Note: the PDK is modified. The flow below ran on ASAP7 with modified .lib files, in which the cells' delays, pin capacitances and power were randomly rescaled. The results are therefore not those of the original ASAP7. The other PDK files (.lef, .gds, wire RC) are unchanged.

==> src/rtl/llc_snoop_responder_pkg.sv <==
`default_nettype none
// +----------------------------------------------------------------------+
// | llc_snoop_responder_pkg                                              |
// | Shared MESI, bus-message and L2->L1 types for the snoop responder.   |
// | Rev 1.0                                                              |
// +----------------------------------------------------------------------+
package llc_snoop_responder_pkg;

  typedef enum logic [1:0] {
    INVALID   = 2'b00,
    SHARED    = 2'b01,
    EXCLUSIVE = 2'b10,
    MODIFIED  = 2'b11
  } mesi_e;

  typedef enum logic [2:0] {
    READ       = 3'd1,
    WRITE      = 3'd2,
    INVALIDATE = 3'd3,
    RWIM       = 3'd4
  } bus_operation_e;

  // operation is kept as raw bits so undefined opcodes survive the trip
  typedef struct packed {
    logic [2:0]  operation;
    logic [31:0] address;
    logic [3:0]  cache_id;
  } bus_msg_st;

  typedef enum logic [1:0] {
    NOHIT = 2'd0,
    HIT   = 2'd1,
    HITM  = 2'd2
  } snoop_result_e;

  typedef enum logic [2:0] {
    L1_NONE        = 3'd0,
    GETLINE        = 3'd1,
    SENDLINE       = 3'd2,
    INVALIDATELINE = 3'd3,
    EVICTLINE      = 3'd4
  } l2_l1_msg_e;

  typedef enum logic [2:0] {
    S_IDLE    = 3'd0,
    S_LOOKUP  = 3'd1,
    S_WAIT    = 3'd2,
    S_RESPOND = 3'd3,
    S_L1_GET  = 3'd4,
    S_WB      = 3'd5,
    S_L1_INV  = 3'd6,
    S_UPDATE  = 3'd7
  } snp_state_e;

  localparam int C_DEFAULT_OFFSET_BITS = 6;

  function automatic logic [31:0] line_addr(input logic [31:0] addr,
                                            input int offset_bits = C_DEFAULT_OFFSET_BITS);
    logic [31:0] mask;
    mask = '1;
    mask = mask << offset_bits;
    return addr & mask;
  endfunction

endpackage

`default_nettype wire

==> src/rtl/llc_snoop_responder_snoop_action_decode.sv <==
`default_nettype none
// +----------------------------------------------------------------------+
// | snoop_action_decode                                                  |
// | Maps {bus op, current MESI} to snoop result and follow-up actions.   |
// | Rev 1.0                                                              |
// +----------------------------------------------------------------------+
module snoop_action_decode
  import llc_snoop_responder_pkg::*;
(
  input  logic [2:0]    i_op,
  input  mesi_e         i_state,
  output snoop_result_e o_result,
  output logic          o_need_get,
  output logic          o_need_wb,
  output logic          o_need_inv,
  output logic          o_do_update,
  output mesi_e         o_next_state,
  output logic          o_err
);

  always_comb begin
    o_result     = NOHIT;
    o_need_get   = 1'b0;
    o_need_wb    = 1'b0;
    o_need_inv   = 1'b0;
    o_do_update  = 1'b0;
    o_next_state = i_state;
    o_err        = 1'b0;
    case (i_op)
      READ: begin
        case (i_state)
          MODIFIED: begin
            o_result     = HITM;
            o_need_get   = 1'b1;
            o_need_wb    = 1'b1;
            o_do_update  = 1'b1;
            o_next_state = SHARED;
          end
          EXCLUSIVE, SHARED: begin
            o_result     = HIT;
            o_do_update  = 1'b1;
            o_next_state = SHARED;
          end
          default: ;
        endcase
      end
      RWIM: begin
        case (i_state)
          MODIFIED: begin
            o_result     = HITM;
            o_need_get   = 1'b1;
            o_need_wb    = 1'b1;
            o_need_inv   = 1'b1;
            o_do_update  = 1'b1;
            o_next_state = INVALID;
          end
          EXCLUSIVE, SHARED: begin
            o_result     = HIT;
            o_need_inv   = 1'b1;
            o_do_update  = 1'b1;
            o_next_state = INVALID;
          end
          default: ;
        endcase
      end
      INVALIDATE: begin
        case (i_state)
          SHARED: begin
            o_result     = HIT;
            o_need_inv   = 1'b1;
            o_do_update  = 1'b1;
            o_next_state = INVALID;
          end
          // Another cache cannot legally invalidate a line we own exclusively
          EXCLUSIVE, MODIFIED: o_err = 1'b1;
          default: ;
        endcase
      end
      WRITE: ;
      default: o_err = 1'b1;
    endcase
  end

endmodule

`default_nettype wire

==> src/rtl/llc_snoop_responder.sv <==
`default_nettype none
// +----------------------------------------------------------------------+
// | llc_snoop_responder                                                  |
// | Snoop-side responder: lookup, result, L1 messages, writeback, update.|
// | Rev 1.0                                                              |
// +----------------------------------------------------------------------+
module llc_snoop_responder
  import llc_snoop_responder_pkg::*;
#(
  parameter int         ADDR_W      = 32,
  parameter int         OFFSET_BITS = 6,
  parameter logic [3:0] OWN_ID      = 4'd0
) (
  input  logic              clk,
  input  logic              rst,
  input  logic              snp_valid,
  output logic              snp_ready,
  input  bus_msg_st         snp_msg,
  output logic              lk_req,
  output logic [ADDR_W-1:0] lk_addr,
  input  logic              lk_ack,
  input  mesi_e             lk_state,
  output logic              sr_valid,
  input  logic              sr_ready,
  output snoop_result_e     sr_result,
  output logic [ADDR_W-1:0] sr_addr,
  output logic              l1_valid,
  input  logic              l1_ready,
  output l2_l1_msg_e        l1_msg,
  output logic [ADDR_W-1:0] l1_addr,
  output logic              wb_valid,
  input  logic              wb_ready,
  output bus_msg_st         wb_msg,
  output logic              st_wr,
  output logic [ADDR_W-1:0] st_addr,
  output mesi_e             st_state,
  output logic              err_protocol,
  output logic              busy
);

  snp_state_e    r_state;
  logic [2:0]    r_op;
  logic [31:0]   r_addr;
  logic          r_get, r_wb, r_inv, r_upd;
  mesi_e         r_new_state;
  logic          r_snp_ready, r_busy, r_lk_req, r_sr_valid, r_l1_valid, r_wb_valid;
  logic          r_st_wr, r_err;
  snoop_result_e r_sr_result;
  l2_l1_msg_e    r_l1_msg;
  bus_msg_st     r_wb_msg;
  mesi_e         r_st_state;

  snoop_result_e w_dec_result;
  logic          w_dec_get, w_dec_wb, w_dec_inv, w_dec_upd, w_dec_err;
  mesi_e         w_dec_next;
  logic [31:0]   w_line;
  logic          w_accept, w_bypass, w_ack;
  snp_state_e    w_nxt, w_after_sr, w_after_get, w_after_wb, w_after_inv;

  snoop_action_decode u_decode (
    .i_op         (r_op),
    .i_state      (lk_state),
    .o_result     (w_dec_result),
    .o_need_get   (w_dec_get),
    .o_need_wb    (w_dec_wb),
    .o_need_inv   (w_dec_inv),
    .o_do_update  (w_dec_upd),
    .o_next_state (w_dec_next),
    .o_err        (w_dec_err)
  );

  assign w_line   = line_addr(r_addr, OFFSET_BITS);
  assign w_accept = snp_valid && r_snp_ready && (r_state == S_IDLE);
  // Own snoops and plain writes never touch our copy of the line
  assign w_bypass = (snp_msg.cache_id == OWN_ID) || (snp_msg.operation == WRITE);
  // Only WAIT listens to the lookup port, so an early ack is dropped
  assign w_ack    = (r_state == S_WAIT) && lk_ack;

  always_comb begin
    w_after_inv = r_upd ? S_UPDATE : S_IDLE;
    w_after_wb  = r_inv ? S_L1_INV : w_after_inv;
    w_after_get = r_wb  ? S_WB     : w_after_wb;
    w_after_sr  = r_get ? S_L1_GET : w_after_get;
    w_nxt       = r_state;
    case (r_state)
      S_IDLE:    if (w_accept) w_nxt = w_bypass ? S_RESPOND : S_LOOKUP;
      S_LOOKUP:  w_nxt = S_WAIT;
      S_WAIT:    if (lk_ack) w_nxt = S_RESPOND;
      S_RESPOND: if (sr_ready) w_nxt = w_after_sr;
      S_L1_GET:  if (l1_ready) w_nxt = w_after_get;
      S_WB:      if (wb_ready) w_nxt = w_after_wb;
      S_L1_INV:  if (l1_ready) w_nxt = w_after_inv;
      S_UPDATE:  w_nxt = S_IDLE;
      default:   w_nxt = S_IDLE;
    endcase
  end

  // Outputs are registered from the next state so each valid/strobe lines
  // up exactly with the state it belongs to.
  always_ff @(posedge clk) begin
    if (rst) begin
      r_state     <= S_IDLE;
      r_op        <= '0;
      r_addr      <= '0;
      r_get       <= 1'b0;
      r_wb        <= 1'b0;
      r_inv       <= 1'b0;
      r_upd       <= 1'b0;
      r_new_state <= INVALID;
      r_snp_ready <= 1'b1;
      r_busy      <= 1'b0;
      r_lk_req    <= 1'b0;
      r_sr_valid  <= 1'b0;
      r_l1_valid  <= 1'b0;
      r_wb_valid  <= 1'b0;
      r_st_wr     <= 1'b0;
      r_err       <= 1'b0;
      r_sr_result <= NOHIT;
      r_l1_msg    <= L1_NONE;
      r_wb_msg    <= '0;
      r_st_state  <= INVALID;
    end else begin
      r_state     <= w_nxt;
      r_snp_ready <= (w_nxt == S_IDLE);
      r_busy      <= (w_nxt != S_IDLE);
      r_lk_req    <= (w_nxt == S_LOOKUP);
      r_sr_valid  <= (w_nxt == S_RESPOND);
      r_l1_valid  <= (w_nxt == S_L1_GET) || (w_nxt == S_L1_INV);
      r_wb_valid  <= (w_nxt == S_WB);
      r_st_wr     <= (w_nxt == S_UPDATE);
      r_err       <= 1'b0;

      if (w_accept) begin
        r_op        <= snp_msg.operation;
        r_addr      <= snp_msg.address;
        r_get       <= 1'b0;
        r_wb        <= 1'b0;
        r_inv       <= 1'b0;
        r_upd       <= 1'b0;
        r_new_state <= INVALID;
        r_sr_result <= NOHIT;
      end

      if (w_ack) begin
        r_get       <= w_dec_get;
        r_wb        <= w_dec_wb;
        r_inv       <= w_dec_inv;
        r_upd       <= w_dec_upd;
        r_new_state <= w_dec_next;
        r_sr_result <= w_dec_result;
        r_err       <= w_dec_err;
      end

      if (w_nxt == S_L1_GET) begin
        r_l1_msg <= GETLINE;
      end else if (w_nxt == S_L1_INV) begin
        r_l1_msg <= INVALIDATELINE;
      end

      if (w_nxt == S_WB) begin
        r_wb_msg <= {WRITE, w_line, OWN_ID};
      end

      if (w_nxt == S_UPDATE) begin
        r_st_state <= r_new_state;
      end
    end
  end

  assign snp_ready    = r_snp_ready;
  assign busy         = r_busy;
  assign lk_req       = r_lk_req;
  assign lk_addr      = w_line[ADDR_W-1:0];
  assign sr_valid     = r_sr_valid;
  assign sr_result    = r_sr_result;
  assign sr_addr      = r_addr[ADDR_W-1:0];
  assign l1_valid     = r_l1_valid;
  assign l1_msg       = r_l1_msg;
  assign l1_addr      = w_line[ADDR_W-1:0];
  assign wb_valid     = r_wb_valid;
  assign wb_msg       = r_wb_msg;
  assign st_wr        = r_st_wr;
  assign st_addr      = w_line[ADDR_W-1:0];
  assign st_state     = r_st_state;
  assign err_protocol = r_err;

endmodule

`default_nettype wire

==> config.mk <==
export PLATFORM = asap7
export DESIGN_NAME = llc_snoop_responder
export DESIGN_NICKNAME = d
export VERILOG_FILES = /design/src/rtl/llc_snoop_responder_pkg.sv /design/src/rtl/llc_snoop_responder_snoop_action_decode.sv /design/src/rtl/llc_snoop_responder.sv
export SDC_FILE = /design/constraint.sdc
export NUM_CORES = 1
export LEC_CHECK = 0
export BUFFER_PORTS_ARGS = -buffer_cell BUFx4_ASAP7_75t_R
export CORE_ASPECT_RATIO = 1.25
export CORE_MARGIN = 1.5
export CORE_UTILIZATION = 50
export CORNER = WC
export CTS_CLUSTER_SIZE = 28
export DETAILED_ROUTE_END_ITERATION = 10
export GPL_TIMING_DRIVEN = 0
export PLACE_DENSITY = 0.83
export SLEW_MARGIN = 20
export SYNTH_ARGS = -nofsm -noshare
export SYNTH_HDL_FRONTEND = slang
export SYNTH_HIERARCHICAL = 1
export SYNTH_MINIMUM_KEEP_SIZE = 0
export SYNTH_SLANG_ARGS = --single-unit
export WC_NLDM_LIB_FILES = /design/modified/asap7sc7p5t_AO_RVT_SS_nldm_211120.lib /design/modified/asap7sc7p5t_INVBUF_RVT_SS_nldm_220122.lib /design/modified/asap7sc7p5t_OA_RVT_SS_nldm_211120.lib /design/modified/asap7sc7p5t_SIMPLE_RVT_SS_nldm_211120.lib /design/modified/asap7sc7p5t_SEQ_RVT_SS_nldm_220123.lib
==> constraint.sdc <==
# times in ps, capacitances in fF
create_clock -name clk -period 543 [get_ports clk]
set_input_delay 27.15 -clock clk [delete_from_list [all_inputs] [get_ports clk]]
set_output_delay 27.15 -clock clk [all_outputs]
set_load 1 [all_outputs]
==> asap7_excerpts/config.mk <==
# Excerpt of asap7/config.mk
# A value set with ?= is a default, which the design's own settings replace.
export DONT_USE_CELLS          = *x1p*_ASAP7* *xp*_ASAP7*
export DONT_USE_CELLS          += SDF* ICG*
export IO_PLACER_H             ?= M4
export IO_PLACER_V             ?= M5
export PLACE_DENSITY ?= 0.60
export MIN_ROUTING_LAYER       ?= M2
export MIN_CLK_ROUTING_LAYER   ?= M4
export MAX_ROUTING_LAYER       ?= M7
==> asap7_excerpts/tech.lef <==
# Excerpt of asap7/lef/asap7_tech_1x_201209.lef
LAYER M2
  TYPE ROUTING ;
  DIRECTION HORIZONTAL ;
  WIDTH 0.018 ;
  PITCH 0.045 0.036 ;
END M2
LAYER M3
  TYPE ROUTING ;
  DIRECTION VERTICAL ;
  PITCH 0.036 ;
  WIDTH 0.018 ;
END M3
LAYER M4
  TYPE ROUTING ;
  DIRECTION HORIZONTAL ;
  PITCH 0.048 ;
  WIDTH 0.024 ;
END M4
LAYER M5
  TYPE ROUTING ;
  DIRECTION VERTICAL ;
  PITCH 0.048 ;
  WIDTH 0.024 ;
END M5
LAYER M6
  TYPE ROUTING ;
  DIRECTION HORIZONTAL ;
  PITCH 0.064 ;
  WIDTH 0.032 ;
END M6
LAYER M7
  TYPE ROUTING ;
  DIRECTION VERTICAL ;
  PITCH 0.064 ;
  WIDTH 0.032 ;
  TYPE ROUTING ;
  DIRECTION VERTICAL ;
END M7
# Excerpt of asap7/lef/asap7sc7p5t_28_R_1x_220121a.lef
SITE asap7sc7p5t
  CLASS CORE ;
  SIZE 0.054 BY 0.270 ;
END asap7sc7p5t
==> asap7_excerpts/setRC.tcl <==
# Excerpt of asap7/setRC.tcl
# kohm/um and fF/um, for estimates until the routed wires are extracted.
set_layer_rc -layer M2 -resistance 4.62311E-02 -capacitance 1.84542E-01
set_layer_rc -layer M3 -resistance 3.63251E-02 -capacitance 1.53955E-01
set_layer_rc -layer M4 -resistance 2.03083E-02 -capacitance 1.89434E-01
set_layer_rc -layer M5 -resistance 1.93005E-02 -capacitance 1.71593E-01
set_layer_rc -layer M6 -resistance 1.18619E-02 -capacitance 1.76146E-01
set_layer_rc -layer M7 -resistance 1.25311E-02 -capacitance 1.47030E-01
set_wire_rc -signal -resistance 3.23151E-02 -capacitance 1.73323E-01
set_wire_rc -clock -resistance 5.13971E-02 -capacitance 1.44549E-01
==> asap7_excerpts/modified/cells.lib <==
/* modified .lib (not the original values) */
/* An excerpt, not the whole library; the values are the modified ones that the flow read. Cells:
   for some kinds of gate, the type with the most instances after synthesis (run 1). It also covers
   part of the worst setup path after layout (run 1). Delay tables are given for some arcs of that
   path, cut to the rows and columns near its slews and loads. Further tables are examples, with
   their first few index points only. Units and nominal conditions, the same in each file, are given
   once. Other cells, attributes and tables are omitted. */
/* /design/modified/asap7sc7p5t_AO_RVT_SS_nldm_211120.lib (modified) */
library (asap7sc7p5t_AO_RVT_SS_nldm_211120) {
  delay_model : table_lookup;
  capacitive_load_unit (1,ff);
  leakage_power_unit : "1pW";
  time_unit : "1ps";
  voltage_unit : "1V";
  input_threshold_pct_fall : 50;
  input_threshold_pct_rise : 50;
  nom_voltage : 0.63;
  output_threshold_pct_fall : 50;
  output_threshold_pct_rise : 50;
  slew_lower_threshold_pct_fall : 10;
  slew_lower_threshold_pct_rise : 10;
  slew_upper_threshold_pct_fall : 90;
  slew_upper_threshold_pct_rise : 90;
  lu_table_template (delay_template_7x7_x1) {
    variable_1 : input_net_transition;
    variable_2 : total_output_net_capacitance;
  }
  cell (AO21x1_ASAP7_75t_R) {
    area : 0.08748;
    leakage_power () {
      value : 2345.49;
    }
    pin (Y) {
      direction : output;
      function : "(A1 * A2) + (B)";
      max_capacitance : 46.08;
    }
    pin (A1) {
      direction : input;
      capacitance : 0.694583;
    }
    pin (A2) {
      direction : input;
      capacitance : 0.71314;
    }
    pin (B) {
      direction : input;
      capacitance : 0.71434;
    }
  }
  cell (AOI21x1_ASAP7_75t_R) {
    area : 0.11664;
    pin (Y) {
      direction : output;
      function : "(!A1 * !B) + (!A2 * !B)";
      max_capacitance : 23.04;
      timing () {
        related_pin : "A2";
        timing_sense : negative_unate;
        timing_type : combinational;
        cell_rise (delay_template_7x7_x1) {
          index_1 ("20, 40, 80, 160");
          index_2 ("2.88, 5.76");
          values ( \
            "36.9298, 57.5746", \
            "42.622, 63.2763", \
            "52.4828, 74.9336", \
            "65.8471, 93.2527" \
          );
        }
      }
    }
    pin (A1) {
      direction : input;
      capacitance : 1.38976;
    }
    pin (A2) {
      direction : input;
      capacitance : 1.19523;
    }
    pin (B) {
      direction : input;
      capacitance : 1.43957;
    }
  }
}
/* /design/modified/asap7sc7p5t_INVBUF_RVT_SS_nldm_220122.lib (modified) */
library (asap7sc7p5t_INVBUF_RVT_SS_nldm_211120) {
  lu_table_template (delay_template_7x7_x1) {
    variable_1 : input_net_transition;
    variable_2 : total_output_net_capacitance;
  }
  power_lut_template (power_template_7x7_x1) {
    variable_1 : input_transition_time;
    variable_2 : total_output_net_capacitance;
  }
  cell (BUFx2_ASAP7_75t_R) {
    area : 0.0729;
    leakage_power () {
      value : 3752.94;
    }
    pin (Y) {
      direction : output;
      function : "A";
      max_capacitance : 92.16;
      internal_power () {
        related_pin : "A";
        rise_power (power_template_7x7_x1) {
          index_1 ("5, 10");
          index_2 ("1.44, 2.88");
          values ( \
            "0.101331, 0.105947", \
            "0.0999303, 0.104391" \
          );
        }
      }
    }
    pin (A) {
      direction : input;
      capacitance : 0.67871;
    }
  }
  cell (BUFx6f_ASAP7_75t_R) {
    area : 0.1458;
    pin (Y) {
      direction : output;
      function : "A";
      max_capacitance : 184.32;
      timing () {
        related_pin : "A";
        timing_sense : positive_unate;
        timing_type : combinational;
        cell_fall (delay_template_7x7_x1) {
          index_1 ("10, 20, 40, 80");
          index_2 ("5.76, 11.52");
          values ( \
            "25.7788, 30.8041", \
            "28.9733, 34.0543", \
            "35.1866, 40.241", \
            "44.5359, 49.8919" \
          );
        }
      }
    }
    pin (A) {
      direction : input;
      capacitance : 1.49978;
    }
  }
  cell (INVx1_ASAP7_75t_R) {
    area : 0.04374;
    leakage_power () {
      value : 1527.46;
    }
    pin (Y) {
      direction : output;
      function : "!A";
      max_capacitance : 46.08;
      timing () {
        related_pin : "A";
        timing_sense : negative_unate;
        timing_type : combinational;
        cell_fall (delay_template_7x7_x1) {
          index_1 ("20, 40, 80, 160");
          index_2 ("0.72, 1.44, 2.88");
          values ( \
            "10.657, 13.8106, 19.407", \
            "14.3703, 18.8268, 25.5394", \
            "19.3797, 25.8039, 35.2222", \
            "26.225, 35.0958, 48.0739" \
          );
        }
      }
    }
    pin (A) {
      direction : input;
      capacitance : 0.735033;
    }
  }
}
/* /design/modified/asap7sc7p5t_OA_RVT_SS_nldm_211120.lib (modified) */
library (asap7sc7p5t_OA_RVT_SS_nldm_211120) {
  lu_table_template (delay_template_7x7_x1) {
    variable_1 : input_net_transition;
    variable_2 : total_output_net_capacitance;
  }
  power_lut_template (power_template_7x7_x1) {
    variable_1 : input_transition_time;
    variable_2 : total_output_net_capacitance;
  }
  cell (OA211x2_ASAP7_75t_R) {
    area : 0.11664;
    leakage_power () {
      value : 3075.27;
    }
    pin (Y) {
      direction : output;
      function : "(A1 * B * C) + (A2 * B * C)";
      max_capacitance : 92.16;
      timing () {
        related_pin : "A2";
        timing_sense : positive_unate;
        timing_type : combinational;
        cell_fall (delay_template_7x7_x1) {
          index_1 ("10, 20, 40, 80");
          index_2 ("1.44, 2.88");
          values ( \
            "57.0074, 63.9793", \
            "59.7962, 66.7516", \
            "66.4047, 73.3595", \
            "80.4212, 87.3587" \
          );
        }
      }
      internal_power () {
        related_pin : "C";
        when : "(!A1 * A2 * B)";
        rise_power (power_template_7x7_x1) {
          index_1 ("5, 10");
          index_2 ("1.44, 2.88, 5.76");
          values ( \
            "0.105269, 0.108028, 0.11195", \
            "0.104774, 0.107541, 0.111499" \
          );
        }
      }
    }
    pin (A1) {
      direction : input;
      capacitance : 0.425367;
    }
    pin (A2) {
      direction : input;
      capacitance : 0.452519;
    }
    pin (B) {
      direction : input;
      capacitance : 0.343045;
    }
    pin (C) {
      direction : input;
      capacitance : 0.352647;
    }
  }
}
/* /design/modified/asap7sc7p5t_SIMPLE_RVT_SS_nldm_211120.lib (modified) */
library (asap7sc7p5t_SIMPLE_RVT_SS_nldm_211120) {
  lu_table_template (delay_template_7x7_x1) {
    variable_1 : input_net_transition;
    variable_2 : total_output_net_capacitance;
  }
  cell (AND3x1_ASAP7_75t_R) {
    area : 0.08748;
    leakage_power () {
      value : 2442.64;
    }
    pin (Y) {
      direction : output;
      function : "(A * B * C)";
      max_capacitance : 46.08;
      timing () {
        related_pin : "A";
        timing_sense : positive_unate;
        timing_type : combinational;
        cell_rise (delay_template_7x7_x1) {
          index_1 ("5, 10");
          index_2 ("0.72, 1.44, 2.88");
          values ( \
            "27.5085, 32.5128, 41.1943", \
            "28.5469, 33.5216, 42.228" \
          );
        }
      }
    }
    pin (A) {
      direction : input;
      capacitance : 0.587075;
    }
    pin (B) {
      direction : input;
      capacitance : 0.546912;
    }
    pin (C) {
      direction : input;
      capacitance : 0.546067;
    }
  }
  cell (NAND2x1_ASAP7_75t_R) {
    area : 0.08748;
    leakage_power () {
      value : 1254.48;
    }
    pin (Y) {
      direction : output;
      function : "(!A) + (!B)";
      max_capacitance : 46.08;
    }
    pin (A) {
      direction : input;
      capacitance : 1.01739;
    }
    pin (B) {
      direction : input;
      capacitance : 1.01689;
    }
  }
  cell (NAND2x2_ASAP7_75t_R) {
    area : 0.1458;
    pin (Y) {
      direction : output;
      function : "(!A) + (!B)";
      max_capacitance : 92.16;
      timing () {
        related_pin : "A";
        timing_sense : negative_unate;
        timing_type : combinational;
        cell_fall (delay_template_7x7_x1) {
          index_1 ("10, 20, 40");
          index_2 ("2.88, 5.76, 11.52, 23.04");
          values ( \
            "13.3433, 18.9497, 30.1027, 52.3566", \
            "15.8, 21.4306, 32.5977, 54.8552", \
            "19.5986, 26.002, 37.308, 59.6735" \
          );
        }
      }
    }
    pin (A) {
      direction : input;
      capacitance : 1.97034;
    }
    pin (B) {
      direction : input;
      capacitance : 2.10204;
    }
  }
  cell (NOR2x1_ASAP7_75t_R) {
    area : 0.08748;
    leakage_power () {
      value : 2799.74;
    }
    pin (Y) {
      direction : output;
      function : "(!A * !B)";
      max_capacitance : 46.08;
      timing () {
        related_pin : "A";
        timing_sense : negative_unate;
        timing_type : combinational;
        cell_rise (delay_template_7x7_x1) {
          index_1 ("5, 10");
          index_2 ("0.72, 1.44");
          values ( \
            "12.9686, 17.2932", \
            "14.4864, 18.8431" \
          );
        }
      }
    }
    pin (A) {
      direction : input;
      capacitance : 1.02482;
    }
    pin (B) {
      direction : input;
      capacitance : 1.04166;
    }
  }
  cell (OR4x1_ASAP7_75t_R) {
    area : 0.10206;
    leakage_power () {
      value : 1735.36;
    }
    pin (Y) {
      direction : output;
      function : "(A) + (B) + (C) + (D)";
      max_capacitance : 46.08;
      timing () {
        related_pin : "A";
        timing_sense : positive_unate;
        timing_type : combinational;
        cell_rise (delay_template_7x7_x1) {
          index_1 ("5, 10, 20");
          index_2 ("0.72, 1.44");
          values ( \
            "23.0065, 28.8304", \
            "25.243, 31.0679", \
            "29.4627, 35.2998" \
          );
        }
      }
    }
    pin (A) {
      direction : input;
      capacitance : 0.576148;
    }
    pin (B) {
      direction : input;
      capacitance : 0.530275;
    }
    pin (C) {
      direction : input;
      capacitance : 0.526087;
    }
    pin (D) {
      direction : input;
      capacitance : 0.545944;
    }
  }
  cell (TIELOx1_ASAP7_75t_R) {
    area : 0.04374;
    leakage_power () {
      value : 1.76969;
    }
    pin (L) {
      direction : output;
      function : "0";
    }
  }
  cell (XOR2x2_ASAP7_75t_R) {
    area : 0.16038;
    leakage_power () {
      value : 5990.58;
    }
    pin (Y) {
      direction : output;
      function : "(A * !B) + (!A * B)";
      max_capacitance : 92.16;
      timing () {
        related_pin : "A";
        timing_sense : positive_unate;
        timing_type : combinational;
        when : "!B";
        cell_rise (delay_template_7x7_x1) {
          index_1 ("5, 10, 20");
          index_2 ("1.44, 2.88");
          values ( \
            "42.7635, 50.6677", \
            "44.6491, 52.5364", \
            "47.8974, 55.7844" \
          );
        }
      }
    }
    pin (A) {
      direction : input;
      capacitance : 0.821837;
    }
    pin (B) {
      direction : input;
      capacitance : 0.874121;
    }
  }
}
/* /design/modified/asap7sc7p5t_SEQ_RVT_SS_nldm_220123.lib (modified) */
library (asap7sc7p5t_SEQ_RVT_SS_nldm_220123) {
  lu_table_template (delay_template_7x7) {
    variable_1 : input_net_transition;
    variable_2 : total_output_net_capacitance;
  }
  power_lut_template (passive_power_template_7x1) {
    variable_1 : input_transition_time;
  }
  cell (DFFHQNx1_ASAP7_75t_R) {
    area : 0.2916;
    leakage_power () {
      value : 6674.27;
    }
    pin (QN) {
      direction : output;
      function : "IQN";
      max_capacitance : 46.08;
      timing () {
        related_pin : "CLK";
        timing_sense : non_unate;
        timing_type : rising_edge;
        cell_rise (delay_template_7x7) {
          index_1 ("20, 40, 80, 160");
          index_2 ("1.44, 2.88, 5.76");
          values ( \
            "72.9905, 84.1273, 102.92", \
            "79.0409, 90.1775, 108.967", \
            "88.2611, 99.4005, 118.192", \
            "101.347, 112.486, 131.284" \
          );
        }
      }
    }
    pin (CLK) {
      direction : input;
      capacitance : 0.553831;
      internal_power () {
        when : "(!D * !QN)";
        fall_power (passive_power_template_7x1) {
          index_1 ("5, 10");
          values ( \
            "0.365555, 0.363851" \
          );
        }
      }
    }
    pin (D) {
      direction : input;
      capacitance : 0.65066;
    }
    ff (IQN,IQNN) {
      clocked_on : "CLK";
      next_state : "!D";
    }
  }
}
The following results are with the modified .lib, not the original.
Yosys cells after proc, flatten, opt, wreduce, memory -nomap -nowiden

Index checks and enable logic that the tools add are counted.
Widths: inputs -> output; s select.

Bits in registers: 84
Bits of input ports: 48
Output and inout port bits: 182
Word-level logic and storage cells: 97

Equality and inequality tests: 21
Muxes and demuxes: 36
Bitwise logic cells: 1
Reduce and logical (&&, ||, !) cells: 18

Operator list:

| operator           | number |
|---|---|
| $mux 3             | 10 |
| $eq 3x3->1 const B | 9 |
| $pmux 3 s8         | 1 |
| $eq 3x2->1 const B | 6 |
| $mux 2             | 7 |
| $mux 1             | 12 |
| $reduce_or 2->1    | 5 |
| $eq 3x1->1 const B | 3 |
| $pmux 2 s2         | 2 |
| $logic_not 3->1    | 2 |
| $pmux 1 s2         | 3 |
| $pmux 2 s3         | 1 |
| $reduce_or 3->1    | 2 |
| $eq 2x2->1 const B | 2 |
| $logic_not 4->1    | 1 |
| $reduce_bool 2->1  | 2 |
| $logic_and 1x1->1  | 3 |
| $reduce_bool 3->1  | 1 |
| $eq 2x1->1 const B | 1 |
| $logic_or 1x1->1   | 2 |
| $not 1->1          | 1 |

Logic depth before layout (Yosys ltp)

Gate-level depths: netlist (run 1).

Depth in word-level cells: 9
Mapped depth: 11
Gate-level depth less buffers: 6

Modules after synthesis

The synthesis (run 1) kept the hierarchy.

Modules (own cells, without submodules):

| module              | instances | cells each | area each (µm²) | sequential area each (µm²) |
|---|---|---|---|---|
| llc_snoop_responder | 1         | 573        | 64.516          | 24.786 |
| snoop_action_decode | 1         | 31         | 2.697           | 0.000 |

Least setup slack after synthesis (run 1)

OpenSTA, ideal clock, no wires.

Kind: flip-flop to flip-flop
From: reg r_state[0]
To: reg r_wb_msg, in the netlist wb_msg[20]
Library setup time: 24.2 ps
Arrival: 468.8 ps
Required time: 518.8 ps
Setup slack: 50.0 ps
Stages on the path, launching flop included: 11
Buffers on the path: 4
Period minus slack after synthesis: 493.0 ps
Cell sequence: DFFHQNx1 INVx2 OR4x1 BUFx3 OAI22x1 NOR2x1 BUFx6f NAND2x2 BUFx6f OA211x2 BUFx3

Word-level cells in the longest chain between the ends: 5
Elaborated cells on any way between the ends: 17
Classes of those cells: eq/ne (8); mux (7); reduce/logical (2)

Ends and longest elaborated chain:

| what                   | line                                                 | source |
|---|---|---|
| start, declared        | llc_snoop_responder.sv:41                            | `snp_state_e r_state;` |
| start signal, assigned | llc_snoop_responder.sv:123                           | `r_state <= w_nxt;` |
| $logic_not 3->1        | llc_snoop_responder.sv:73, llc_snoop_responder.sv:85 |  |
| $logic_and 1x1->1      | llc_snoop_responder.sv:73                            | `assign w_accept = snp_valid && r_snp_ready && (r_state == S_IDLE);` |
| $mux 3                 | llc_snoop_responder.sv:86                            | `S_IDLE: if (w_accept) w_nxt = w_bypass ? S_RESPOND : S_LOOKUP;` |
| $pmux 3 s8 *           | llc_snoop_responder.sv:85                            | `case (r_state)` |
| $eq 3x3->1 *           | llc_snoop_responder.sv:160                           | `if (w_nxt == S_WB) begin` |
| end signal, assigned   | llc_snoop_responder.sv:161                           | `r_wb_msg <= {WRITE, w_line, OWN_ID};` |
| end, declared          | llc_snoop_responder.sv:50                            | `bus_msg_st r_wb_msg;` |

Every way passes the cells marked *; elsewhere a longest branch is shown, timed or not.
A chain may end at the register's enable or synchronous reset.

Worst setup path after layout (run 1)

From: reg r_inv
To: reg r_wb_msg, in the netlist wb_msg[26]

Word-level cells in the longest chain between the ends: 6
Elaborated cells on any way between the ends: 8
Classes of those cells: eq/ne (1); mux (7)

Ends and longest elaborated chain:

| what                   | line                       | source |
|---|---|---|
| start, declared        | llc_snoop_responder.sv:44  | `logic r_get, r_wb, r_inv, r_upd;` |
| start signal, assigned | llc_snoop_responder.sv:147 | `r_inv <= w_dec_inv;` |
| $mux 3 *               | llc_snoop_responder.sv:81  | `w_after_wb = r_inv ? S_L1_INV : w_after_inv;` |
| $mux 3                 | llc_snoop_responder.sv:82  | `w_after_get = r_wb ? S_WB : w_after_wb;` |
| $mux 3                 | llc_snoop_responder.sv:83  | `w_after_sr = r_get ? S_L1_GET : w_after_get;` |
| $mux 3                 | llc_snoop_responder.sv:89  | `S_RESPOND: if (sr_ready) w_nxt = w_after_sr;` |
| $pmux 3 s8 *           | llc_snoop_responder.sv:85  |  |
| $eq 3x3->1 *           | llc_snoop_responder.sv:160 |  |

Marks and branches as above.

Use of the excerpt's cells after synthesis (run 1)

Instances and area:

| library cell     | number | area of all instances (µm²) |
|---|---|---|
| BUFx2            | 174    | 12.685 |
| INVx1            | 92     | 4.024 |
| DFFHQNx1         | 85     | 24.786 |
| OA211x2          | 69     | 8.048 |
| NAND2x1          | 42     | 3.674 |
| AO21x1           | 37     | 3.237 |
| AND3x1           | 9      | 0.787 |
| BUFx6f           | 8      | 1.166 |
| OR4x1            | 5      | 0.510 |
| NOR2x1           | 4      | 0.350 |
| AOI21x1          | 3      | 0.350 |
| XOR2x2           | 1      | 0.160 |
| NAND2x2          | 1      | 0.146 |
| TIELOx1          | 1      | 0.044 |
| other types (18) | 73     | 7.246 |
| total            | 604    | 67.214 |

Worst setup path after layout (run 1), arc by arc

Extracted parasitics: loads include the wires, and delays are computed at the effective capacitance, not at the whole load.

Kind: flip-flop to flip-flop
Launch clock arrival: 90.8 ps

Arc by arc:

| library cell | arc     | edge in and out | wire delay to the input (ps) | input slew (ps) | load (fF) | arc delay (ps) | arrival at the output (ps) |
|---|---|---|---|---|---|---|---|
| DFFHQNx1     | CLK->QN | rise->rise      | 0.0                          | 41.3            | 4.64      | 101.8          | 192.7 |
| INVx1        | A->Y    | rise->fall      | 0.2                          | 75.8            | 2.79      | 33.5           | 226.4 |
| OA211x2      | A2->Y   | fall->fall      | 0.2                          | 36.8            | 0.65      | 61.5           | 288.1 |
| OA33x2       | A2->Y   | fall->fall      | 0.1                          | 23.0            | 3.45      | 85.1           | 373.3 |
| AOI21x1      | A2->Y   | fall->rise      | 0.6                          | 43.5            | 3.63      | 48.7           | 422.6 |
| BUFx6f       | A->Y    | rise->rise      | 0.6                          | 73.8            | 9.52      | 43.7           | 466.9 |
| NAND2x2      | A->Y    | rise->fall      | 0.6                          | 28.1            | 7.46      | 26.3           | 493.8 |
| BUFx6f       | A->Y    | fall->fall      | 0.3                          | 38.0            | 7.71      | 35.9           | 530.0 |
| OA211x2      | A2->Y   | fall->fall      | 1.2                          | 19.7            | 0.94      | 57.3           | 588.6 |
| BUFx3        | A->Y    | fall->fall      | 0.1                          | 24.5            | 0.68      | 26.9           | 615.5 |

Arrival: 615.6 ps
Required time: 630.6 ps
Setup slack: 15.0 ps

The following results are with the modified .lib, not the original.
==> results of run 1 <==
==> critical path, delay by kind of cell, from the launching register on <==
kind                   cells  cell delay, ps
AO/OA/AOI/OAI              4             253
buffers and inverters      4             140
AND/OR/NAND/NOR            1              26
flip-flops                 1             102
==> flip-flops by register name, indices dropped and copies added, names as in the netlist, 2 cells and up <==
name / count
st_state: 2
sr_addr: 32
r_op: 3
r_state: 3
r_new_state: 2
wb_msg: 27
sr_result: 2
l1_msg: 2
==> report_power, final <==
group / total (uW) / internal [uW] / switching [uW]
combinational: 165 / 82.8 / 79.7
sequential: 143 / 133 / 8.85
clock: 91.3 / 33.1 / 58.1
==> synthesized netlist by cell type (4+ instances only) <==
cell type,number,area (um2)
BUFx2,174,12.7
INVx1,92,4.02
DFFHQNx1,85,24.8
OA211x2,69,8.05
NAND2x1,42,3.67
AO21x1,37,3.24
BUFx3,22,1.92
AND3x1,9,0.787
AO32x1,9,1.05
AND2x2,8,0.700
BUFx6f,8,1.17
OR3x1,5,0.437
OR4x1,5,0.510
AND4x1,4,0.408
NOR2x1,4,0.350
OA21x2,4,0.408
OR2x2,4,0.350
==> logic make-up (layout without fill, tap and decap cells) <==
group / Yosys count / in the layout / synth area share, %
buffers and inverters: 301 / 519 / 30.0
XOR/XNOR: 1 / 1 / 0.239
other: 1 / 31 / 0.0651
AO/OA/AOI/OAI: 131 / 131 / 21.3
AND/OR/NAND/NOR: 85 / 85 / 11.5
flip-flops: 85 / 85 / 36.9
==> layer usage <==
layer	part of all wire, %	wire, um	global-route usage [%]	vias to the layer above
M1	-	-	-	2240
M2	33	565	17.8	2822
M3	49	846	20.4	383
M4	9.0	155	3.06	153
M5	8.7	150	5.42	0
M6	0	0	0	0
M7	0	0	0	-
==> final cells by class <==
cell class,count,area (um2)
Sequential cell,85,24.8
Multi-Input combinational cell,217,22.2
Buffer,205,15.9
Timing Repair Buffer,202,20.5
Inverter,96,4.27
Clock buffer,14,1.65
Tap cell,94,2.74
Fill cell,720,37.3
Clock inverter,2,0.160
Tie cell,31,1.36
==> what timing repair did <==
item,CTS,global route
endpoints found under the hold margin,6,0
setup buffers,0,2
hold buffers,2,0
gates resized for setup,1,0
setup endpoints to repair,4,3
==> stage by stage <==
step	util, %	instance area, um2	instances	total power (uW)	setup WS (ps)
6_report	71.5	93.6	946	399	15.0
5_1_grt	71.5	93.6	946	413	0.145
4_1_cts	71.4	93.4	944	400	16.4
3_5_place_dp	69.9	91.5	926	313	3.53
3_3_place_gp	69.9	91.5	926	310	5.72
2_1_floorplan	-	68.5	634	248	50.0
==> worst max path at each step <==
stage,slack (ps),startpoint,endpoint
finish,15,r_inv,wb_msg[26]
global route,0.1,r_inv,wb_msg[17]
CTS,16,r_state[0],wb_msg[28]
detailed placement,4,r_state[0],wb_msg[25]
global placement,6,r_state[0],wb_msg[26]
floorplan,50,r_state[0],wb_msg[20]
==> results.tsv, run 1 <==
metric	value	unit
status	finished clean	
DP HPWL	1450	um
Clock Latency Late Sink	91	ps
PortBufs	198	
WHS Endpoint	l1_msg[0]	
total CTS buffers	9	
Critical Path Sink Type	register	
detail-routed via count per cell	5.92	
Slew @ Worst Pin	114	ps
startpoint types	register	
mean area per synthesized cell	0.111	um2
DR vias	5598	
CTS max path bufs	2	
H-tree depth	3	
commonest non-fill, non-tap cell in the layout	BUFx4	
Initial Utilization	51.4	%
max-slew violations	0	
Crit Path Category	register to register	
Die Span Y	16.0	um
worst-path fanout max	10	
GRT Residual Overflow	0	
CTS tree	done	
Min Clock Period, post-route	528	ps
CTS clk-pin slew, worst paths	41	ps
Die W	13.4	um
FF-to-FF End	wb_msg[26]	
number of synthesized register bits	85	
hold slack	8.73	ps
post-route clock skew	7.86	ps
area added between synthesis and finish	39.2	%
prevailing post-synth register cell	DFFHQNx1	
Post-Syn Instances	604	
Setup TNS Final	0	ps
Total Routing Usage GR	9.62	%
Reg2Reg Depth	9	
final worst-path cycle share	97.2	%
Row Count	47	
Core Area	131	um2
vias in the first global route	5268	
Yosys warning total	33	
worst path cell trace	INVx1, OA211x2, OA33x2, AOI21x1, BUFx6f, NAND2x2, BUFx6f, OA211x2, BUFx3	
Hold Crit Class	input pin to register	
share of cells above drive strength 1	60.9	%
Power per Cell Area	4260	nW/um2
register area share after synthesis	36.9	%
Reg2Reg Setup Slack	15	ps
Max Clock Freq	1.89	GHz
slowest stage delay, CP	102	ps
RSZ-0062 raised after global routing	no	
die area	213	um2
Slew headroom	64.5	%
drt pass-1 iters	4	
number of max-cap violations	0	
Slowest-stage cell, CP	DFFHQNx1	
n_diodes	0	
setup violators final	0	
crit path DAT	616	ps
layout net count	895	
r2r startpoint	r_inv	
Final Hold Vio Count	0	
Post-Route WL	1720	um
routability-driven placement congestion ratio	0.537	
first-pass GRT wire length	2660	um
largest net degree at the start of global routing	14	
Peak VDD IR	0.00180	V
cell leakage power	3.11	uW
Async S/R FF share, synth	0	%
Synth Cell Area	67.2	um2
most frequent cells in the layout	207 x BUFx4, 180 x BUFx2, 92 x INVx1	
DR WL/cell	1.82	um
Starting DRT DRC Count	157	
io pins	230	
ANT nets after route	0	
clock root buffer	BUFx4	
Hold Crit Depth	4	
Post-route DRC	0	
Num Clock Sinks	85	
hold_sp	rst	
required time of the critical path	631	ps
number of library cell types mapped by synthesis	32	
Note: power is estimated with default switching activity, not from simulation.
==> run 2: changes to the inputs <==
- BUFFER_PORTS_ARGS: -buffer_cell BUFx4_ASAP7_75t_R -> -buffer_cell BUFx2_ASAP7_75t_R
The following results are with the modified .lib, not the original.
==> run 2 against run 1 <==
  * Sequential power barely moved
  * Critical path depth rose by 1
  * Power fell by 2.2%
  * Fmax fell by 0.14%
  * Clock power rose by 8.4%
  * Sequential share of layout area rose by 1.6 points
  * Setup slack got worse by 0.73 ps
  * Critical path type unchanged
  * Largest cell class unchanged
  * Highest routed layer unchanged
==> results.tsv, run 2 (synthesis results as in run 1) <==
metric	value	unit	change
status	finished clean		unchanged
startpoint types	register		unchanged
r2r startpoint	r_wb		was r_inv
final worst-path cycle share	97.4	%	was 97.2%
Post-Route WL	1720	um	about the same
share of cells above drive strength 1	60.9	%	unchanged
fillers	724		was 720
Min Clock Period, post-route	529	ps	was 528 ps
Clock Latency Late Sink	88	ps	was 91 ps
io pins	230		unchanged
placed cells	926		unchanged
RSZ-0062 raised after global routing	no		unchanged
detail-routed via count per cell	5.91		was 5.92
most frequent cells in the layout	375 x BUFx2, 92 x INVx1, 84 x DFFHQNx1		was 207 x BUFx4, 180 x BUFx2, 92 x INVx1
grt M2 use	17.5	%	was 17.8%
area added between synthesis and finish	31.1	%	was 39.2%
crit path DAT	615	ps	was 616 ps
GRT Residual Overflow	0		unchanged
Die W	13.4	um	unchanged
WHS Endpoint	l1_msg[0]		unchanged
FF-to-FF End	wb_msg[18]		was wb_msg[26]
Layout Cells excl Fill	946		unchanged
worst path cell trace	AND4x1, OR5x1, AND4x1, BUFx6f, AOI21x1, BUFx6f, NAND2x2, BUFx6f, OA211x2, BUFx3		was INVx1, OA211x2, OA33x2, AOI21x1, BUFx6f, NAND2x2, BUFx6f, OA211x2, BUFx3
Hold Crit Class	input pin to register		unchanged
Max Clock Freq	1.89	GHz	about the same
Row Count	47		unchanged
Die Span Y	16.0	um	unchanged
max-slew violations	0		unchanged
CTS tree	done		unchanged
Power per Cell Area	4430	nW/um2	was 4260 nW/um2
Reg power frac	36.6	%	was 35.7%
ANT nets after route	0		unchanged
required time of the critical path	629	ps	was 631 ps
Post-route DRC	0		unchanged
commonest non-fill, non-tap cell in the layout	BUFx2		was BUFx4
Final Hold Vio Count	0		unchanged
Switch Pwr	146	uW	was 147 uW
max reg flops	32		unchanged
Setup TNS Final	0	ps	unchanged
Slowest-stage cell, CP	DFFHQNx1		unchanged
Total Routing Usage GR	9.50	%	was 9.62%
clock root buffer	BUFx4		unchanged
Int Pwr	242	uW	was 249 uW
GRT Max-Usage Layer	M3		unchanged
CTS clk-pin slew, worst paths	39	ps	was 41 ps
clock network fraction of design power	25.4	%	was 22.9%
M4 Resource Use GR	3.58	%	was 3.06%
Hold Crit Depth	4		unchanged
CTS max path bufs	2		unchanged
Reg2Reg Setup Slack	14	ps	was 15 ps
number of max-cap violations	0		unchanged
Slew @ Worst Pin	111	ps	was 114 ps
Core Area	131	um2	unchanged
Num Clock Sinks	85		unchanged
Peak VDD IR	0.00190	V	was 0.00180 V
PortBufs	198		unchanged
Starting DRT DRC Count	125		was 157
Gate power share	38.0	%	was 41.4%
DP HPWL	1430	um	was 1450 um
hold_sp	rst		unchanged
Crit Path Category	register to register		unchanged
post-route clock skew	6.83	ps	was 7.86 ps
global-route M3 utilization	20.5	%	was 20.4%
routability-driven placement congestion ratio	0.536		was 0.537
largest net degree at the start of global routing	14		unchanged
slowest stage delay, CP	104	ps	was 102 ps
worst-path fanout max	10		unchanged
vias in the first global route	5200		was 5268
cell leakage power	2.61	uW	was 3.11 uW
Critical Path Sink Type	register		unchanged
layout net count	895		unchanged
Initial Utilization	51.4	%	unchanged
drt pass-1 iters	4		unchanged
total CTS buffers	9		unchanged
Slew headroom	65.3	%	was 64.5%
sw frac	37.3	%	was 36.8%
post-layout util	67.3	%	was 71.5%
DR vias	5593		was 5598
cell mode on critical path	BUFx6f		
H-tree depth	3		unchanged
n_diodes	0		unchanged
DR WL/cell	1.82	um	about the same
first-pass GRT wire length	2650	um	was 2660 um
die area	213	um2	unchanged
Reg2Reg Depth	10		was 9
setup violators final	0		unchanged
-- run 2: changes by cell type in the layout (fill, tap and decap cells not counted) --
cell and change:
BUFx10 +1, INVx4 -1, BUFx8 +2, BUFx2 +195, BUFx4 -198, BUFx3 +1
-- run 2: critical path, delay by kind of cell, from the launching register on --
family                 cells  cell delay [ps]
AO/OA/AOI/OAI              2              100
buffers and inverters      4              135
flip-flops                 1              104
AND/OR/NAND/NOR            4              182
-- run 2: power by group through the flow --
| stage | sequential (uW) | combinational [uW] | clock (uW) |
|---|---|---|---|
| finish | 143 | 148 | 99.0 |
| global route | 143 | 157 | 104 |
| CTS | 143 | 149 | 99.6 |
| detailed placement | 148 | 148 | 0 |
| global placement | 148 | 145 | 0 |
| floorplan | 147 | 101 | 0 |
-- run 2: repair_timing --
action / 4_1_cts / 5_1_grt
endpoints found under the hold margin: 6 / 0
endpoints found under the setup margin: 9 / 6
hold buffers: 2 / 0
setup buffers: 0 / 2
resized for setup: 1 / 0
-- run 2: layer usage --
metal,share of wire [%],vias up,wire (um)
M1,-,2240,-
M2,32,2808,552
M3,50,391,862
M4,10,154,175
M5,7.6,0,131
M6,0,0,0
M7,0,-,0
-- run 2: worst max-delay path by stage --
stage / start / endpoint / slack, ps / depth (start not counted)
6_report: r_wb / wb_msg[18] / 14 / 10
5_1_grt: r_wb / wb_msg[22] / 0.8 / 10
4_1_cts: r_wb / wb_msg[27] / 14 / 9
3_5_place_dp: r_state[0] / wb_msg[27] / 3 / 10
3_3_place_gp: r_state[0] / wb_msg[26] / 6 / 10
2_1_floorplan: r_state[0] / wb_msg[20] / 50 / 10
-- run 2: layout make-up --
type	count	area (um2)	area share, %
Clock inverter	1	0.0729	0.0827
Buffer	205	15.9	18.0
Timing Repair Buffer	202	14.7	16.7
Multi-Input combinational cell	217	22.2	25.2
Clock buffer	15	2.06	2.33
Tap cell	94	2.74	3.11
Sequential cell	85	24.8	28.1
Inverter	96	4.27	4.85
Tie cell	31	1.36	1.54
-- run 2: through the flow --
step | setup slack, ps | cell area, um2 | hold WS, ps | total power (uW)
2_1_floorplan | 50.0 | 68.5 | 21.6 | 248
4_1_cts | 13.8 | 88.0 | 3.83 | 391
5_1_grt | 0.790 | 88.2 | 4.64 | 405
3_5_place_dp | 3.21 | 85.7 | 61.7 | 296
6_report | 14.3 | 88.2 | 5.65 | 390
3_3_place_gp | 6.21 | 85.7 | 59.9 | 293
==> run 3: changes to the inputs <==
- CORE_UTILIZATION: 50 -> 45
- PLACE_DENSITY: 0.83 -> 0.79
- REMOVE_ABC_BUFFERS: not set -> 1
- clock period: 543 -> 470 ps (I/O delays scaled with it)
The following results are with the modified .lib, not the original.
==> run 3 against run 2 <==
  * The flow now finishes with violations (setup timing)
  * Via count decreased by 8.2%
  * Clock skew up 1.1 ps
  * Non-clock buffer count down 118
  * Design area is 7.9% lower
  * Setup slack worse by 50 ps
  * Global-route usage decreased by 1.2 points
  * Count of clock-buffer cells in the layout fell by 3
  * Critical endpoint is now wb_msg[26]
  * Highest routed layer unchanged
==> results.tsv, run 3 (synthesis results as in run 1) <==
metric	value	unit	change
Post-Route WL	1640	um	was 1720 um
first-pass GRT wire length	2520	um	was 2650 um
area added between synthesis and finish	20.7	%	was 31.1%
Die Span Y	16.7	um	was 16.0 um
Initial Utilization	45.6	%	was 51.4%
CTS tree	done		unchanged
Switch Pwr	167	uW	was 146 uW
largest net degree at the start of global routing	35		was 14
Die W	13.9	um	was 13.4 um
Slew headroom	63.9	%	was 65.3%
io pins	230		unchanged
H-tree depth	3		unchanged
DP HPWL	1220	um	was 1430 um
slowest stage delay, CP	98	ps	was 104 ps
total CTS buffers	9		unchanged
Buf/Inv on CP	5		was 4
hold slack	7.25	ps	was 5.65 ps
most frequent cells in the layout	254 x BUFx2, 91 x INVx1, 81 x DFFHQNx1		was 375 x BUFx2, 92 x INVx1, 84 x DFFHQNx1
Slowest-stage cell, CP	DFFHQNx2		was DFFHQNx1
hold_sp	lk_state[1]		was rst
Final WS setup	-35.5	ps	was 14.3 ps
worst path cell trace	BUFx6f, OA211x2, OA33x2, AOI21x1, BUFx3, BUFx6f, BUFx12f, BUFx12f, AO21x1, OA211x2		was AND4x1, OR5x1, AND4x1, BUFx6f, AOI21x1, BUFx6f, NAND2x2, BUFx6f, OA211x2, BUFx3
max reg flops	32		unchanged
sw frac	39.6	%	was 37.3%
Core Area	147	um2	was 131 um2
startpoint types	register		unchanged
DR vias	5134		was 5593
Reg power frac	39.2	%	was 36.6%
clock network fraction of design power	24.7	%	was 25.4%
PortBufs	198		unchanged
fillers	725		was 724
layout net count	780		was 895
crit path DAT	575	ps	was 615 ps
Num Clock Sinks	85		unchanged
CP delay by family, top	compound AO/OA/AOI/OAI gates		was simple AND/OR/NAND/NOR gates
failing checks	setup timing		
Critical Path Sink Type	register		unchanged
Row Count	50		was 47
Max Clock Freq	1.98	GHz	was 1.89 GHz
Peak VDD IR	0.00243	V	was 0.00190 V
Slew @ Worst Pin	116	ps	was 111 ps
Worst setup startpoint	r_upd		was r_wb
Gate power share	36.1	%	was 38.0%
Power per Cell Area	5200	nW/um2	was 4430 nW/um2
Int Pwr	253	uW	was 242 uW
status	finished with violations		was finished clean
Total Routing Usage GR	8.26	%	was 9.50%
Post-route DRC	0		unchanged
multi-input logic area	22.8	um2	was 22.2 um2
FF/Latch Area	24.8	um2	about the same
number of max-cap violations	0		unchanged
routability-driven placement congestion ratio	0.546		was 0.536
GRT Residual Overflow	0		unchanged
required time of the critical path	539	ps	was 629 ps
Crit Path Category	register to register		unchanged
Final Hold Vio Count	0		unchanged
DR WL/cell	1.96	um	was 1.82 um
n_diodes	0		unchanged
setup violators final	28		was 0
cell leakage power	2.19	uW	was 2.61 uW
detail-routed via count per cell	6.13		was 5.91
r2r startpoint	r_upd		was r_wb
share of cells above drive strength 1	55.8	%	was 60.9%
vias in the first global route	5017		was 5200
Min Clock Period, post-route	505	ps	was 529 ps
Starting DRT DRC Count	111		was 125
final worst-path cycle share	108	%	was 97.4%
Hold Crit Class	input pin to register		unchanged
RSZ-0062 raised after global routing	yes		was no
worst-path fanout max	7		was 10
commonest non-fill, non-tap cell in the layout	BUFx2		unchanged
clock root buffer	BUFx4		unchanged
Place WS	-153	ps	was 3.21 ps
CTS max path bufs	2		unchanged
post-route clock skew	7.93	ps	was 6.83 ps
CTS clk-pin slew, worst paths	39	ps	about the same
post-layout util	55.1	%	was 67.3%
max-slew violations	0		unchanged
Clock Latency Late Sink	90	ps	was 88 ps
drt pass-1 iters	4		unchanged
ANT nets after route	0		unchanged
die area	232	um2	was 213 um2
-- run 3: cell types whose count changed in the layout (fill, tap and decap cells not counted), sizes merged --
| cell | before | now |
|---|---|---|
| INV | 97 | 100 |
| BUF | 422 | 301 |
| NAND2 | 43 | 46 |
-- run 3: final timing paths --
check / endpoint / depth (start not counted) / slack, ps
max: wb_msg[26] / 10 / -35
min: sr_result[1] / 3 / 7
max reg2reg: wb_msg[26] / 10 / -35
min reg2reg: wb_msg[37] / 1 / 81
-- run 3: worst register-to-register path, stage delays in order (launching register included) --
cell	delay (ps)
DFFHQNx2	98
BUFx6f	34
OA211x2	54
OA33x2	81
AOI21x1	37
BUFx3	36
BUFx6f	25
BUFx12f	24
BUFx12f	25
AO21x1	29
OA211x2	44
-- run 3: layout make-up --
class                           count  area share (%)
Multi-Input combinational cell    220            28.1
Tie cell                           31            1.67
Clock buffer                       12            1.69
Sequential cell                    85            30.6
Inverter                           96            5.28
Timing Repair Buffer              289            28.6
Clock inverter                      4           0.449
Tap cell                          100            3.59
-- run 3: power by group through the flow --
stage | sequential [uW] | clock, uW | combinational [uW]
3_3_place_gp | 171 | 0 | 137
2_1_floorplan | 170 | 0 | 85.1
5_1_grt | 166 | 112 | 161
3_5_place_dp | 172 | 0 | 135
4_1_cts | 165 | 106 | 151
6_report | 165 | 104 | 152
-- run 3: layer usage --
metal | share of wire (%) | global-route usage [%] | routed length [um]
M7 | 0 | 0 | 0
M5 | 6.0 | 3.02 | 99
M2 | 33 | 15.3 | 537
M3 | 47 | 16.7 | 777
M6 | 0 | 0 | 0
M4 | 14 | 5.24 | 223
-- run 3: repair_timing --
action                                  in CTS  in global routing
gates cloned                                 3                  1
gates resized for setup                     26                 10
endpoints found under the setup margin      34                 35
endpoints found under the hold margin       42                  1
setup buffers                               23                  7
pin swaps                                    9                  6
hold buffers                                38                  1
-- run 3: per-stage QoR --
stage / power [uW] / TNS (ps) / std cells / cell area [um2]
2_1_floorplan: 255 / -32556 / 429 / 52.6
3_3_place_gp: 309 / -45195 / 727 / 70.0
3_5_place_dp: 306 / -2965 / 751 / 72.4
4_1_cts: 422 / -662 / 830 / 80.2
5_1_grt: 439 / -863 / 837 / 81.2
6_report: 422 / -613 / 837 / 81.2
